## src/rtl/fight_pkg.sv

```systemverilog
// Shared fight-engine constants and the packed hurtbox slice helper.
package fight_pkg;

   localparam int COORD_W          = 10;
   localparam int NUM_HURT         = 2;
   localparam int HITSTUN_FRAMES   = 12;
   localparam int BLOCKSTUN_FRAMES = 6;
   localparam int CNT_W            = 5;

   function automatic int box_lsb(input int k, input int w);
      return k * w;
   endfunction

endpackage

```

## src/rtl/hit_channel.sv

```systemverilog
// One attack direction: attacker hitbox vs victim hurtboxes, single-connect
// latch, registered hit/block pulses and the victim's stun counter.
module hit_channel #(
   parameter int COORD_W          = fight_pkg::COORD_W,
   parameter int NUM_HURT         = fight_pkg::NUM_HURT,
   parameter int HITSTUN_FRAMES   = fight_pkg::HITSTUN_FRAMES,
   parameter int BLOCKSTUN_FRAMES = fight_pkg::BLOCKSTUN_FRAMES,
   parameter int CNT_W            = fight_pkg::CNT_W
) (
   input  logic                        clk,
   input  logic                        rst,
   input  logic                        i_frame_tick,
   input  logic [COORD_W-1:0]          i_hb_x1,
   input  logic [COORD_W-1:0]          i_hb_x2,
   input  logic [COORD_W-1:0]          i_hb_y1,
   input  logic [COORD_W-1:0]          i_hb_y2,
   input  logic                        i_hb_active,
   input  logic                        i_attack_flag,
   input  logic                        i_dir_attack_flag,
   input  logic                        i_attack_start,
   input  logic [NUM_HURT*COORD_W-1:0] i_hu_x1,
   input  logic [NUM_HURT*COORD_W-1:0] i_hu_x2,
   input  logic [NUM_HURT*COORD_W-1:0] i_hu_y1,
   input  logic [NUM_HURT*COORD_W-1:0] i_hu_y2,
   input  logic [NUM_HURT-1:0]         i_hu_active,
   input  logic                        i_is_blocking,
   output logic                        o_got_hit,
   output logic                        o_got_blocked,
   output logic                        o_stun,
   output logic                        o_hitstun,
   output logic [CNT_W-1:0]            o_stun_cnt
);
   import fight_pkg::*;

   localparam logic [CNT_W-1:0] HIT_LOAD = CNT_W'(HITSTUN_FRAMES);
   localparam logic [CNT_W-1:0] BLK_LOAD = CNT_W'(BLOCKSTUN_FRAMES);

   logic [NUM_HURT-1:0] w_box_hit;
   logic                w_overlap_any;
   logic                w_connected_eff;
   logic                w_hit_cond;
   logic                w_block_cond;

   logic                r_connected;
   logic                r_got_hit;
   logic                r_got_blocked;
   logic                r_hitstun;
   logic [CNT_W-1:0]    r_stun_cnt;

   // Inverted x extents are rejected explicitly; strict compares alone would accept them.
   always_comb begin
      w_box_hit = '0;
      for (int k = 0; k < NUM_HURT; k++) begin
         w_box_hit[k] = i_hu_active[k]
            && (i_hb_x1 < i_hb_x2)
            && (i_hu_x1[box_lsb(k, COORD_W) +: COORD_W] < i_hu_x2[box_lsb(k, COORD_W) +: COORD_W])
            && (i_hb_x1 < i_hu_x2[box_lsb(k, COORD_W) +: COORD_W])
            && (i_hb_x2 > i_hu_x1[box_lsb(k, COORD_W) +: COORD_W])
            && (i_hb_y1 < i_hu_y2[box_lsb(k, COORD_W) +: COORD_W])
            && (i_hb_y2 > i_hu_y1[box_lsb(k, COORD_W) +: COORD_W]);
      end
   end

   assign w_overlap_any   = i_hb_active && (|w_box_hit);
   assign w_connected_eff = r_connected && !i_attack_start;
   assign w_hit_cond      = w_overlap_any && i_attack_flag && !i_is_blocking && !w_connected_eff;
   assign w_block_cond    = w_overlap_any && i_dir_attack_flag && i_is_blocking && !w_connected_eff;

   always_ff @(posedge clk) begin
      if (rst) begin
         r_connected   <= 1'b0;
         r_got_hit     <= 1'b0;
         r_got_blocked <= 1'b0;
         r_hitstun     <= 1'b0;
         r_stun_cnt    <= '0;
      end else begin
         r_got_hit     <= w_hit_cond;
         r_got_blocked <= w_block_cond;

         if (w_hit_cond || w_block_cond)
            r_connected <= 1'b1;
         else if (i_attack_start)
            r_connected <= 1'b0;

         // A fresh load always beats a coincident frame decrement.
         if (w_hit_cond) begin
            r_stun_cnt <= HIT_LOAD;
            r_hitstun  <= 1'b1;
         end else if (w_block_cond) begin
            r_stun_cnt <= BLK_LOAD;
            r_hitstun  <= 1'b0;
         end else if (i_frame_tick && (r_stun_cnt != '0)) begin
            r_stun_cnt <= r_stun_cnt - CNT_W'(1);
            if (r_stun_cnt == CNT_W'(1))
               r_hitstun <= 1'b0;
         end
      end
   end

   assign o_got_hit     = r_got_hit;
   assign o_got_blocked = r_got_blocked;
   assign o_stun        = (r_stun_cnt != '0);
   assign o_hitstun     = r_hitstun;
   assign o_stun_cnt    = r_stun_cnt;

endmodule

```

## src/rtl/hit_resolver.sv

```systemverilog
// Symmetric hit/block resolver: two hit_channel instances with the
// attacker and victim roles crossed between the players.
module hit_resolver #(
   parameter int COORD_W          = fight_pkg::COORD_W,
   parameter int NUM_HURT         = fight_pkg::NUM_HURT,
   parameter int HITSTUN_FRAMES   = fight_pkg::HITSTUN_FRAMES,
   parameter int BLOCKSTUN_FRAMES = fight_pkg::BLOCKSTUN_FRAMES,
   parameter int CNT_W            = fight_pkg::CNT_W
) (
   input  logic                        clk,
   input  logic                        rst,
   input  logic                        frame_tick,
   input  logic [COORD_W-1:0]          hb_x1_p1,
   input  logic [COORD_W-1:0]          hb_x2_p1,
   input  logic [COORD_W-1:0]          hb_y1_p1,
   input  logic [COORD_W-1:0]          hb_y2_p1,
   input  logic                        hb_active_p1,
   input  logic                        attack_flag_p1,
   input  logic                        dir_attack_flag_p1,
   input  logic                        attack_start_p1,
   input  logic [COORD_W-1:0]          hb_x1_p2,
   input  logic [COORD_W-1:0]          hb_x2_p2,
   input  logic [COORD_W-1:0]          hb_y1_p2,
   input  logic [COORD_W-1:0]          hb_y2_p2,
   input  logic                        hb_active_p2,
   input  logic                        attack_flag_p2,
   input  logic                        dir_attack_flag_p2,
   input  logic                        attack_start_p2,
   input  logic [NUM_HURT*COORD_W-1:0] hu_x1_p1,
   input  logic [NUM_HURT*COORD_W-1:0] hu_x2_p1,
   input  logic [NUM_HURT*COORD_W-1:0] hu_y1_p1,
   input  logic [NUM_HURT*COORD_W-1:0] hu_y2_p1,
   input  logic [NUM_HURT-1:0]         hu_active_p1,
   input  logic [NUM_HURT*COORD_W-1:0] hu_x1_p2,
   input  logic [NUM_HURT*COORD_W-1:0] hu_x2_p2,
   input  logic [NUM_HURT*COORD_W-1:0] hu_y1_p2,
   input  logic [NUM_HURT*COORD_W-1:0] hu_y2_p2,
   input  logic [NUM_HURT-1:0]         hu_active_p2,
   input  logic                        is_blocking_p1,
   input  logic                        is_blocking_p2,
   output logic                        got_hit_p1,
   output logic                        got_blocked_p1,
   output logic                        stun_p1,
   output logic                        hitstun_p1,
   output logic [CNT_W-1:0]            stun_cnt_p1,
   output logic                        got_hit_p2,
   output logic                        got_blocked_p2,
   output logic                        stun_p2,
   output logic                        hitstun_p2,
   output logic [CNT_W-1:0]            stun_cnt_p2
);
   import fight_pkg::*;

   // P1 attacks, P2 is the victim.
   hit_channel #(
      .COORD_W(COORD_W), .NUM_HURT(NUM_HURT), .HITSTUN_FRAMES(HITSTUN_FRAMES),
      .BLOCKSTUN_FRAMES(BLOCKSTUN_FRAMES), .CNT_W(CNT_W)
   ) u_p1_to_p2 (
      .clk(clk), .rst(rst), .i_frame_tick(frame_tick),
      .i_hb_x1(hb_x1_p1), .i_hb_x2(hb_x2_p1), .i_hb_y1(hb_y1_p1), .i_hb_y2(hb_y2_p1),
      .i_hb_active(hb_active_p1), .i_attack_flag(attack_flag_p1),
      .i_dir_attack_flag(dir_attack_flag_p1), .i_attack_start(attack_start_p1),
      .i_hu_x1(hu_x1_p2), .i_hu_x2(hu_x2_p2), .i_hu_y1(hu_y1_p2), .i_hu_y2(hu_y2_p2),
      .i_hu_active(hu_active_p2), .i_is_blocking(is_blocking_p2),
      .o_got_hit(got_hit_p2), .o_got_blocked(got_blocked_p2), .o_stun(stun_p2),
      .o_hitstun(hitstun_p2), .o_stun_cnt(stun_cnt_p2)
   );

   // P2 attacks, P1 is the victim.
   hit_channel #(
      .COORD_W(COORD_W), .NUM_HURT(NUM_HURT), .HITSTUN_FRAMES(HITSTUN_FRAMES),
      .BLOCKSTUN_FRAMES(BLOCKSTUN_FRAMES), .CNT_W(CNT_W)
   ) u_p2_to_p1 (
      .clk(clk), .rst(rst), .i_frame_tick(frame_tick),
      .i_hb_x1(hb_x1_p2), .i_hb_x2(hb_x2_p2), .i_hb_y1(hb_y1_p2), .i_hb_y2(hb_y2_p2),
      .i_hb_active(hb_active_p2), .i_attack_flag(attack_flag_p2),
      .i_dir_attack_flag(dir_attack_flag_p2), .i_attack_start(attack_start_p2),
      .i_hu_x1(hu_x1_p1), .i_hu_x2(hu_x2_p1), .i_hu_y1(hu_y1_p1), .i_hu_y2(hu_y2_p1),
      .i_hu_active(hu_active_p1), .i_is_blocking(is_blocking_p1),
      .o_got_hit(got_hit_p1), .o_got_blocked(got_blocked_p1), .o_stun(stun_p1),
      .o_hitstun(hitstun_p1), .o_stun_cnt(stun_cnt_p1)
   );

endmodule

```

## config.mk

```make
export PLATFORM = ihp-sg13g2
export DESIGN_NAME = hit_resolver
export DESIGN_NICKNAME = d
export VERILOG_FILES = /design/src/rtl/fight_pkg.sv /design/src/rtl/hit_channel.sv /design/src/rtl/hit_resolver.sv
export SDC_FILE = /design/constraint.sdc
export NUM_CORES = 1
export LEC_CHECK = 0
export BUFFER_PORTS_ARGS = -buffer_cell sg13g2_buf_2
export CORE_MARGIN = 25
export CORE_UTILIZATION = 40
export CTS_CLUSTER_SIZE = 8
export DETAILED_ROUTE_END_ITERATION = 7
export PLACE_DENSITY = 0.69
export SKIP_LAST_GASP = 1
export SLEW_MARGIN = 40
export SYNTH_ARGS = -nofsm -noshare
export SYNTH_HDL_FRONTEND = slang
export SYNTH_SLANG_ARGS = --single-unit
export TNS_END_PERCENT = 5
```

## constraint.sdc

```tcl
create_clock -name clk -period 3.9 [get_ports clk]
set_input_delay 0.975 -clock clk [delete_from_list [all_inputs] [get_ports clk]]
set_output_delay 0.975 -clock clk [all_outputs]
set_load 0.005 [all_outputs]
```

**Word level (Yosys, flattened, before mapping)**

Index checks and enable logic that the tools add are counted.

- Bits of input ports: 257
- Memory bits (writable): 0
- Memories kept: 0
- ROM bits: 0
- Latch bits: 0
- Flip-flop bits (word level): 18
- Output and inout bits: 18

- Reductions and logical operators: 68
- Mux-type cells: 18
- Divide/modulo/power cells: 0
- Bitwise operators: 0
- $add $sub $neg: 2
- Multipliers: 0
- Equality and inequality tests: 2
- Shifts and indexed selects: 0
- Order comparisons: 22

Operator list:

| kind | count |
|---|---|
| < comparator 10 bit | 14 |
| > comparator 10 bit | 8 |
| logical AND 1 bit | 42 |
| 2-to-1 mux 4 bit | 6 |
| 2-to-1 mux 1 bit | 12 |
| nonzero test 3 bit | 4 |
| equality test 5 x 1 -> 1 bit (second input constant) | 2 |
| nonzero test 5 bit | 2 |
| subtractor 5 x 1 -> 5 bit (second input constant) | 2 |
| nonzero test 2 bit | 4 |
| OR reduction 2 bit | 4 |
| zero test 1 bit | 6 |
| OR reduction 3 bit | 2 |
| AND reduction 2 bit | 2 |
| logical OR 1 bit | 2 |

**Depth between registers and ports, before layout**

Gate-level depths: netlist of run 1.

- Depth after elaboration: 14
- Mapped depth: 12
- Depth with buffers taken out: 10

**Cells and area by module**

A second synthesis of run 1 with hierarchy kept.

- Cell total of the unflattened synthesis: 910
- Area total of the unflattened synthesis: 9,589.6 µm²

Modules (own cells, without submodules):

| module | sequential area each (µm²) | area an instance (µm²) | cells each | instances |
|---|---|---|---|---|
| hit_channel | 440.9 | 4,794.8 | 455 | 2 |

**Worst setup path before layout of run 1**

No wires, ideal clock.

- Kind: input-to-reg
- Start point: input hb_y1_p1[9]
- End point: register u_p1_to_p2.r_stun_cnt[3] (netlist: u_p1_to_p2.o_stun_cnt[3])
- Required time: 3,779 ps
- Arrival: 2,201 ps
- Setup time: 121 ps
- Stages on the path: 11
- Setup slack: 1,578 ps
- Cell sequence: buf_4 -> o21ai_1 -> nand4_1 -> nor4_1 -> nand4_1 -> nor4_2 -> nand4_1 -> o21ai_1 -> buf_4 -> a221oi_1 -> or3_1

- Cells in the longest elaborated chain, start to end: 10
- Elaborated cells between the ends (all ways): 17
- Those cells by class: 2 x order compare; 2 x mux; 13 x reduce/logical

RTL lines:

| what | line | RTL |
|---|---|---|
| from (decl) | hit_resolver.sv:15 | `input logic [COORD_W-1:0] hb_y1_p1,` |
| < comparator 10 bit | hit_channel.sv:59 | `&& (i_hb_y1 < i_hu_y2[box_lsb(k, COORD_W) +: COORD_W])` |
| logical AND 1 bit | hit_channel.sv:59 |  |
| logical AND 1 bit | hit_channel.sv:60 | `&& (i_hb_y2 > i_hu_y1[box_lsb(k, COORD_W) +: COORD_W]);` |
| OR reduction 2 bit * | hit_channel.sv:64 | `assign w_overlap_any = i_hb_active && (\|w_box_hit);` |
| logical AND 1 bit * | hit_channel.sv:64 |  |
| logical AND 1 bit (3 in series) | hit_channel.sv:67 | `assign w_block_cond = w_overlap_any && i_dir_attack_flag && i_is_blocking && !w_connected_eff;` |
| 2-to-1 mux 4 bit | hit_channel.sv:89 | `end else if (w_block_cond) begin` |
| 2-to-1 mux 4 bit | hit_channel.sv:86 | `if (w_hit_cond) begin` |
| to (signal assigned) | hit_channel.sv:93 | `r_stun_cnt <= r_stun_cnt - CNT_W'(1);` |
| to (decl) | hit_channel.sv:48 | `logic [CNT_W-1:0] r_stun_cnt;` |

Mark *: on every way between the ends. The rest lies on a longest branch, timed or not.
A chain may end at the register's enable or synchronous reset.

**Worst setup path after layout of run 1**

- Start point: input hb_x2_p1[9]
- End point: register u_p1_to_p2.r_stun_cnt[3] (netlist: u_p1_to_p2.o_stun_cnt[3])

- Cells in the longest elaborated chain, start to end: 14
- Elaborated cells between the ends (all ways): 26
- Those cells by class: 3 x order compare; 2 x mux; 21 x reduce/logical

RTL lines:

| what | line | RTL |
|---|---|---|
| from (decl) | hit_resolver.sv:14 | `input logic [COORD_W-1:0] hb_x2_p1,` |
| < comparator 10 bit | hit_channel.sv:55 | `&& (i_hb_x1 < i_hb_x2)` |
| logical AND 1 bit | hit_channel.sv:55 |  |
| logical AND 1 bit | hit_channel.sv:56 | `&& (i_hu_x1[box_lsb(k, COORD_W) +: COORD_W] < i_hu_x2[box_lsb(k, COORD_W) +: COORD_W])` |
| logical AND 1 bit | hit_channel.sv:57 | `&& (i_hb_x1 < i_hu_x2[box_lsb(k, COORD_W) +: COORD_W])` |
| logical AND 1 bit | hit_channel.sv:58 | `&& (i_hb_x2 > i_hu_x1[box_lsb(k, COORD_W) +: COORD_W])` |
| logical AND 1 bit | hit_channel.sv:59 |  |
| logical AND 1 bit | hit_channel.sv:60 |  |
| OR reduction 2 bit * | hit_channel.sv:64 |  |
| logical AND 1 bit * | hit_channel.sv:64 |  |
| logical AND 1 bit (3 in series) | hit_channel.sv:67 |  |
| 2-to-1 mux 4 bit | hit_channel.sv:89 |  |
| 2-to-1 mux 4 bit | hit_channel.sv:86 |  |

Marked as above.

==> flow_summary_export.csv, run 1 <==
group,metric,value,unit
power_and_ir_drop,power,0.811,mW
timing,finalClockSkew,0.00156,ns
final_layout,antennaDiodeCount,0,
floorplanning,dieArea,0.0419,mm^2
final_layout,design_area,0.0118,mm^2
drt,drt_iter0_markers,339,
floorplanning,die_h,205,um
timing,rsz0062_at_grt,"no",
timing,slew_violations,0,
floorplanning,rows,40,
power_and_ir_drop,seqPwrFrac,31.9,%
final_layout,finalNonFillerCells,1182,
synthesis,ys_types,32,
timing,tightest_slew,0.383,ns
power_and_ir_drop,netSwitchingFraction,32.4,%
power_and_ir_drop,p_per_area,68.7,mW/mm^2
grt,grt_pass1_wl,45.3,mm
final_layout,area_growth,23.5,%
timing,tns,0,ns
synthesis,synth_top_cell_by_area,"nand2b_1",
synthesis,ys_top_cells_by_count,"nand2b_1 (108), inv_1 (101), o21ai_1 (94)",
clock_network,numCtsBuffers,5,
min_path,hold_start,"u_p2_to_p1.r_connected",
grt,grt_pass1_vias,6809,
timing,final_hold_viol_count,0,
synthesis,synth-seq-cells,18,
drt,vias,6808,
timing,finalSetupViolations,0,
grt,grt_use_total,9.38,%
timing,slew-limit-headroom,84.7,%
synthesis,synth_seq_area_share,9.22,%
drt,post_drt_via_cell_ratio,5.76,
timing,period_needed,2.61,ns
critical_path,r2r_end,"u_p2_to_p1.o_stun_cnt[1]",
critical_path,path_max_fanout,8,
critical_path,end_kind,"flop",
timing,drv_fanout,0,
drt,finalWirelength,30.9,mm
grt,antenna_found_initial,0,
min_path,hold_path.class,"flop to flop",
min_path,hold_path_end,"u_p2_to_p1.r_connected",
placed_design,dpl.hpwl,28.1,mm
power_and_ir_drop,share_comb_of_total_power,50.0,%
power_and_ir_drop,intPower,0.547,mW
critical_path,ff2ff_setup_slack,2.66,ns
clock_network,cts_hold_buffers,0,
placed_design,place_area,0.0117,mm^2
power_and_ir_drop,switchingPower,0.263,mW
critical_path,cp.arrival,2.63,ns
synthesis,syn_avg_cell_area,10.3,um^2
critical_path,critPathMaxStageDelay,0.32,ns
final_layout,fill_cells,1562,
clock_network,clk_latency,0.14,ns
synthesis,synth_most_common_cell,"nand2b_1",
grt,grt_overflow,0,
drt,wl_per_cell,26.1,um
timing,holdWs,0.307,ns
clock_network,clock_tree.buffer_depth,2,
clock_network,htree_levels,2,
synthesis,synth_area_leaders,"nand2b_1 (10%), dfrbpq_1 (9.2%), o21ai_1 (8.9%)",
grt,grt_max_degree,9,
critical_path,path_cells,"buf_2 > xnor2_1 > nand4_1 > nor4_2 > a221oi_1 > a21o_1 > or4_1 > o21ai_1 > a221oi_1 > or3_1",
power_and_ir_drop,peakVddDrop,0.00130,V
drt,drt_pass1_iterations,4,
critical_path,timing.rr.start,"u_p2_to_p1.r_connected",
clock_network,post_cts_resized,0,
final_layout,drive_gt1_share,24.5,%
clock_network,cts-root-buf,"buf_8",
floorplanning,start_util,41.1,%
final_layout,final_nets,1439,
critical_path,path_common_cell,"a221oi_1",
timing,fmax,383,MHz
critical_path,crit_required,3.92,ns
min_path,hold_depth,2,
placed_design,port_buffers,274,
synthesis,synthFlopType,"dfrbpq_1",
critical_path,ff2ff_path_depth,7,
drt,drcViolationCount,0,
placed_design,gp_congestion,0.605,
critical_path,crit_type,"input port to flop",
critical_path,critical_path.slowest_cell,"o21ai_1",
timing,period_share,66.9,%
critical_path,cp_num_buf_inv,1,
floorplanning,pin_count,275,
run,drv_cap,0,
power_and_ir_drop,p_clk_share,18.0,%
critical_path,path_delay_family,"compound AO/OA/AOI/OAI gates",
placed_design,dp_cells,1175,
floorplanning,die_w,205,um
clock_network,clock_sinks,18,
power_and_ir_drop,power.leakage,751,nW
synthesis,ys_warn_count,1,
run_status,status,"completed",
synthesis,syn-cell-area,0.00956,mm^2
floorplanning,nWellTaps,0,
drt,ant_nets,0,
critical_path,startpoint_type,"input port",
clock_network,cts_setup_buffers,0,
synthesis,synth_top_area_share,10.2,%
floorplanning,fp.coreArea,0.0233,mm^2
clock_network,cts_tree,"built",
clock_network,clk_pin_slew_worst_paths,0.03,ns
synthesis,syn_inst,926,
[cells in the final DEF (no fill, tap or decap)]
master / n
a21o_1: 11
a21oi_1: 72
a221oi_1: 29
a22oi_1: 21
and2_1: 8
and3_1: 8
and4_1: 6
buf_1: 2
buf_2: 274
buf_8: 5
dfrbpq_1: 18
inv_1: 103
nand2_1: 58
nand2_2: 2
nand2b_1: 108
nand3_1: 28
nand3b_1: 8
nand4_1: 26
nor2_1: 75
nor2b_1: 66
nor3_1: 30
nor4_1: 18
nor4_2: 9
o21ai_1: 94
or2_1: 6
or3_1: 5
or4_1: 5
tiehi: 18
xnor2_1: 40
xor2_1: 29
[cell type report]
| class | count | area, um^2 | share of cell area [%] |
|---|---|---|---|
| repair buffers | 276 | 2500 | 21.2 |
| multi-input cells | 762 | 7620 | 64.5 |
| clock buffers | 5 | 118 | 0.999 |
| clock inverters | 2 | 10.9 | 0.0922 |
| flip-flops and latches | 18 | 882 | 7.47 |
| tie cells | 18 | 131 | 1.11 |
| inverters | 101 | 550 | 4.66 |
[worst min-delay path: stages (launching register included)]
cell	delay, ns
dfrbpq_1	0.17
nand2b_1	0.05
a21oi_1	0.05
[per-layer routing]
metal	up-vias	global-route usage [%]	wire (um)	share of wire, %
Metal1	3663	-	-	-
Metal2	3006	22.1	15500	50
Metal3	139	15.9	14600	47
Metal4	0	0.0840	856	2.8
Metal5	-	0	0	0
[registers in the layout, indices dropped and copies added, names as in the netlist]
name,flops
u_p1_to_p2.o_stun_cnt,5
u_p2_to_p1.o_stun_cnt,5
u_p1_to_p2.o_got_blocked,1
u_p1_to_p2.o_got_hit,1
u_p1_to_p2.o_hitstun,1
u_p1_to_p2.r_connected,1
u_p2_to_p1.o_got_blocked,1
u_p2_to_p1.o_got_hit,1
u_p2_to_p1.o_hitstun,1
u_p2_to_p1.r_connected,1
[cells by family after synthesis]
| kind of cell | after synthesis | share of synthesized area (%) |
|---|---|---|
| AO/OA/AOI/OAI | 227 | 24.0 |
| XOR/XNOR | 69 | 10.5 |
| buffers and inverters | 145 | 11.1 |
| flip-flops | 18 | 9.22 |
| other | 1 | 0.0759 |
| AND/OR/NAND/NOR | 466 | 45.2 |
[worst max-delay path by stage]
stage                      startpoint                  endpoint  cells past startpoint
after global routing      hb_x2_p1[9]  u_p1_to_p2.o_stun_cnt[4]                     10
after global placement    hb_x2_p1[9]  u_p1_to_p2.o_stun_cnt[4]                     10
after floorplan           hb_y1_p1[9]  u_p1_to_p2.o_stun_cnt[3]                     11
final                     hb_x2_p1[9]  u_p1_to_p2.o_stun_cnt[3]                     10
after CTS                 hb_x2_p1[9]  u_p1_to_p2.o_stun_cnt[3]                     10
after detailed placement  hb_x2_p1[9]  u_p1_to_p2.o_stun_cnt[3]                     10
[power by group through the flow]
stage / logic, mW / registers [mW] / clock network (mW)
finish: 0.406 / 0.259 / 0.146
global route: 0.447 / 0.259 / 0.156
CTS: 0.401 / 0.259 / 0.149
detailed placement: 0.400 / 0.261 / 0
global placement: 0.395 / 0.261 / 0
floorplan: 0.248 / 0.260 / 0
[through the flow]
step                      setup WS (ns)  util (%)
after floorplan                    1.58         -
after global placement             1.17      50.1
after detailed placement           1.16      50.1
after CTS                          1.31      50.7
after global routing               1.19      50.7
final                              1.29      50.7
Note: power is estimated with default switching activity, not from simulation.
==> run 2, diff against run 1 <==
==> constraint.sdc (replaced) <==
create_clock -name clk -period 2.7 [get_ports clk]
set_input_delay 0.675 -clock clk [delete_from_list [all_inputs] [get_ports clk]]
set_output_delay 0.675 -clock clk [all_outputs]
set_load 0.005 [all_outputs]
==> run 2 against run 1 <==
  * Final cell count is the same
  * First-iteration DRC count increased by 8.6%
  * Sequential power rose by 44%
  * Highest routed layer unchanged
==> flow_summary_export.csv, run 2 (synthesis results as in run 1) <==
group,metric,value,unit
run_status,status,"completed",
timing,slew-limit-headroom,83.9,%
timing,tightest_slew,0.403,ns
final_layout,layout_common_cells,"buf_2 (274), nand2b_1 (108), inv_1 (103)",
final_layout,final_nets,1439,
grt,antenna_found_initial,0,
power_and_ir_drop,power.leakage,751,nW
timing,tns,0,ns
drt,post_drt_via_cell_ratio,5.83,
drt,drt_pass1_iterations,7,
final_layout,antennaDiodeCount,0,
floorplanning,die_h,205,um
final_layout,area_growth,23.5,%
floorplanning,die_w,205,um
critical_path,path_delay_family,"compound AO/OA/AOI/OAI gates",
floorplanning,nWellTaps,0,
timing,fmax,416,MHz
clock_network,cts_hold_buffers,0,
final_layout,drive_gt1_share,24.5,%
floorplanning,start_util,41.1,%
drt,wl_per_cell,26.1,um
placed_design,dpl.hpwl,28.0,mm
timing,slew_violations,0,
clock_network,cts_setup_buffers,0,
floorplanning,dieArea,0.0419,mm^2
drt,route.metal4.wl,825,um
drt,drcViolationCount,0,
drt,ant_nets,0,
critical_path,end_kind,"flop",
clock_network,clock_sinks,18,
grt,grt_use_total,9.39,%
final_layout,final_common_cell,"buf_2",
grt,grt_pass1_vias,6977,
critical_path,critPathMaxStageDelay,0.33,ns
power_and_ir_drop,peakVddDrop,0.00208,V
clock_network,cts-root-buf,"buf_8",
critical_path,critical_path.slowest_cell,"o21ai_1",
timing,finalClockSkew,0.00163,ns
timing,period_needed,2.40,ns
critical_path,cp.arrival,2.42,ns
run,drv_cap,0,
placed_design,port_buffers,274,
drt,vias,6894,
drt,wirelength_metal2,15.3,mm
power_and_ir_drop,p_per_area,99.1,mW/mm^2
timing,rsz0062_at_grt,"no",
clock_network,clk_latency,0.14,ns
clock_network,clk_pin_slew_worst_paths,0.02,ns
timing,finalSetupViolations,0,
floorplanning,pin_count,275,
clock_network,clock_tree.buffer_depth,2,
grt,grt_overflow,0,
critical_path,path_common_cell,"a221oi_1",
critical_path,crit_required,2.72,ns
clock_network,post_cts_resized,0,
timing,period_share,88.9,%
floorplanning,rows,40,
drt,finalWirelength,30.9,mm
placed_design,gp_congestion,0.609,
final_layout,final_util,50.7,%
grt,grt_max_degree,9,
placed_design,dp_cells,1175,
drt,drt_iter0_markers,368,
timing,final_hold_viol_count,0,
final_layout,finalNonFillerCells,1182,
critical_path,crit_type,"input port to flop",
timing,holdWs,0.304,ns
clock_network,numCtsBuffers,5,
min_path,hold_path.class,"flop to flop",
critical_path,cp_num_buf_inv,1,
timing,drv_fanout,0,
drt,wl_metal3,14.8,mm
critical_path,path_max_fanout,8,
critical_path,path_cells,"buf_2 > xnor2_1 > nand4_1 > nor4_2 > a221oi_1 > a21o_1 > or4_1 > o21ai_1 > a221oi_1 > or3_1",
grt,grt_pass1_wl,45.6,mm
critical_path,startpoint_type,"input port",
final_layout,fill_cells,1553,
floorplanning,fp.coreArea,0.0233,mm^2
clock_network,cts_tree,"built",
clock_network,htree_levels,2,
## run 2: layout make-up
cell class	count	area (um^2)	area share, %
Tie cell	18	131	1.11
Sequential cell	18	882	7.47
Clock buffer	5	118	0.999
Multi-Input combinational cell	762	7620	64.5
Clock inverter	2	10.9	0.0922
Timing Repair Buffer	276	2500	21.2
Inverter	101	550	4.66
## run 2: tightest hold or removal path, delay by kind of cell, from the launching register on
kind	cells	cell delay, ns
flops	1	0.17
simple gates	1	0.05
compound gates	1	0.05
## run 2: worst paths after layout
check                    startpoint                        to  slack, ns  depth (start not counted)
max                     hb_x2_p1[9]  u_p1_to_p2.o_stun_cnt[3]       0.30                         10
min          u_p2_to_p1.r_connected    u_p2_to_p1.r_connected       0.30                          2
max reg2reg  u_p1_to_p2.r_connected  u_p1_to_p2.o_stun_cnt[3]       1.44                          6
min reg2reg  u_p2_to_p1.r_connected    u_p2_to_p1.r_connected       0.30                          2
## run 2: power by group
| group | total [mW] | switching (mW) | internal (mW) |
|---|---|---|---|
| Clock | 0.210 | 0.0715 | 0.138 |
| Sequential | 0.374 | 0.00425 | 0.370 |
| Combinational | 0.586 | 0.303 | 0.282 |
| Total | 1.17 | 0.379 | 0.791 |
## run 2: stage by stage
| step | instance area [um^2] | setup WS [ns] | power (mW) |
|---|---|---|---|
| finish | 11800 | 0.299 | 1.17 |
| floorplan | 9690 | 0.678 | 0.734 |
| global placement | 11700 | 0.234 | 0.946 |
| global route | 11800 | 0.179 | 1.25 |
| detailed placement | 11700 | 0.183 | 0.954 |
| CTS | 11800 | 0.328 | 1.17 |
## run 2: per-layer routing
metal | track usage (%) | share of wire [%] | vias to the layer above
Metal1 | - | - | 3667
Metal4 | 0.0735 | 2.7 | 0
Metal3 | 16.4 | 48 | 133
Metal5 | 0 | 0 | -
Metal2 | 21.5 | 49 | 3094
==> run 3, diff against run 2 <==
--- a/config.mk
+++ b/config.mk
@@ -6,11 +6,13 @@
 export NUM_CORES = 1
 export LEC_CHECK = 0
 export BUFFER_PORTS_ARGS = -buffer_cell sg13g2_buf_2
+export CELL_PAD_IN_SITES_DETAIL_PLACEMENT = 0
+export CELL_PAD_IN_SITES_GLOBAL_PLACEMENT = 1
 export CORE_MARGIN = 25
-export CORE_UTILIZATION = 40
+export CORE_UTILIZATION = 30
 export CTS_CLUSTER_SIZE = 8
 export DETAILED_ROUTE_END_ITERATION = 7
-export PLACE_DENSITY = 0.69
+export PLACE_DENSITY = 0.74
 export SKIP_LAST_GASP = 1
 export SLEW_MARGIN = 40
 export SYNTH_ARGS = -nofsm -noshare
==> run 3 against run 2 <==
  * Critical endpoint is now u_p1_to_p2.o_stun_cnt[4]
  * Combinational power increased by 0.9%
  * Setup slack improved by 0.13 ns
  * Clock power barely moved
  * Sequential power about the same
==> flow_summary_export.csv, run 3 (synthesis results as in run 1) <==
group,metric,value,unit
power_and_ir_drop,seqPwrFrac,31.8,%
timing,rsz0062_at_grt,"no",
drt,ant_nets,0,
drt,drcViolationCount,0,
grt,grt_pass1_vias,6993,
final_layout,area_growth,23.7,%
drt,finalWirelength,32.9,mm
clock_network,htree_levels,2,
min_path,hold_path.class,"flop to flop",
drt,wirelength_metal2,17.2,mm
drt,drt_pass1_iterations,5,
timing,tightest_slew,0.451,ns
clock_network,cts_tree,"built",
timing,worst_slack,0.425,ns
power_and_ir_drop,share_comb_of_total_power,50.3,%
drt,drt_iter0_markers,264,
final_layout,antennaDiodeCount,0,
power_and_ir_drop,netSwitchingFraction,32.6,%
clock_network,cts-root-buf,"buf_8",
timing,period_needed,2.27,ns
timing,holdWs,0.311,ns
power_and_ir_drop,peakVddDrop,0.00215,V
clock_network,post_cts_resized,0,
timing,tns,0,ns
grt,grt_max_degree,9,
power_and_ir_drop,power.leakage,1220,nW
final_layout,final_util,38.2,%
placed_design,dpl_worst_slack,0.259,ns
floorplanning,fp.coreArea,0.0310,mm^2
clock_network,clock_sinks,18,
run_status,status,"completed",
floorplanning,pin_count,275,
placed_design,port_buffers,274,
critical_path,crit_type,"input port to flop",
grt,grt_use_total,7.98,%
drt,vias,6747,
timing,finalClockSkew,0.00117,ns
floorplanning,rows,46,
power_and_ir_drop,p_clk_share,17.9,%
run,drv_cap,0,
final_layout,drive_gt1_share,24.5,%
drt,post_drt_via_cell_ratio,5.69,
placed_design,place_area,0.0117,mm^2
timing,finalSetupViolations,0,
power_and_ir_drop,switchingPower,0.383,mW
critical_path,startpoint_type,"input port",
timing,period_share,84.3,%
final_layout,design_area,0.0118,mm^2
timing,drv_fanout,0,
power_and_ir_drop,intPower,0.791,mW
critical_path,cp.arrival,2.30,ns
critical_path,path_max_fanout,5,
placed_design,gp_congestion,0.588,
timing,slew_violations,0,
clock_network,clk_pin_slew_worst_paths,0.03,ns
clock_network,cts_hold_buffers,0,
clock_network,clk_latency,0.14,ns
final_layout,final_common_cell,"buf_2",
critical_path,end_kind,"flop",
clock_network,cts_setup_buffers,0,
clock_network,clock_tree.buffer_depth,2,
timing,fmax,440,MHz
floorplanning,nWellTaps,0,
drt,wl_per_cell,27.7,um
grt,grt_pass1_wl,47.1,mm
final_layout,final_nets,1442,
grt,antenna_found_initial,0,
critical_path,crit_required,2.72,ns
grt,grt_overflow,0,
power_and_ir_drop,p_per_area,99.4,mW/mm^2
floorplanning,die_w,229,um
floorplanning,dieArea,0.0522,mm^2
floorplanning,start_util,30.9,%
drt,wl_metal3,15.1,mm
drt,route.metal4.wl,493,um
floorplanning,die_h,229,um
timing,final_hold_viol_count,0,
placed_design,dpl.hpwl,30.0,mm
timing,slew-limit-headroom,82.0,%
clock_network,numCtsBuffers,5,
final_layout,layout_common_cells,"buf_2 (274), nand2b_1 (108), inv_1 (103)",
run 3: changes by cell type in the layout (fill, tap and decap cells not counted):
cell   previous run  this run
buf_1             2         5
run 3: per-stage QoR:
step	cells	power [mW]
after CTS	1185	1.18
final	1185	1.18
after floorplan	943	0.734
after global placement	1178	0.959
after detailed placement	1178	0.963
after global routing	1185	1.25
run 3: area by class of cell:
class,instances,area [um^2]
clock buffer,5,118
clock inverter,2,10.9
fill,2204,19100
inverter,101,550
multi-input combinational,762,7620
sequential,18,882
tie,18,131
timing repair buffer,279,2520
run 3: routing by layer:
layer | GRT usage [%] | up-vias | part of all wire (%)
Metal5 | 0 | - | 0
Metal4 | 0.0930 | 0 | 1.5
Metal3 | 13.5 | 75 | 46
Metal2 | 18.9 | 3001 | 52
Metal1 | - | 3671 | -
run 3: critical path: stages:
cell and delay [ns]:
buf_2 0.07, nor2b_1 0.09, o21ai_1 0.10, nand4_1 0.14
nor4_1 0.23, nand4_1 0.17, nor4_2 0.17, nand4_1 0.16
o21ai_1 0.16, o21ai_1 0.20, and4_1 0.14
run 3: final timing paths:
path | to | cells past startpoint | from | slack [ns]
max | u_p1_to_p2.o_stun_cnt[4] | 11 | hb_y1_p1[8] | 0.43
min reg2reg | u_p2_to_p1.o_hitstun | 2 | u_p2_to_p1.o_hitstun | 0.31
min | u_p2_to_p1.o_hitstun | 2 | u_p2_to_p1.o_hitstun | 0.31
max reg2reg | u_p2_to_p1.o_stun_cnt[1] | 6 | u_p2_to_p1.o_stun_cnt[3] | 1.46
run 3: power by group through the flow:
stage               Clock, mW  Sequential (mW)  Combinational, mW
floorplan                   0            0.376              0.358
global route            0.223            0.375              0.655
CTS                     0.214            0.374              0.589
finish                  0.211            0.374              0.591
global placement            0            0.377              0.582
detailed placement          0            0.377              0.586
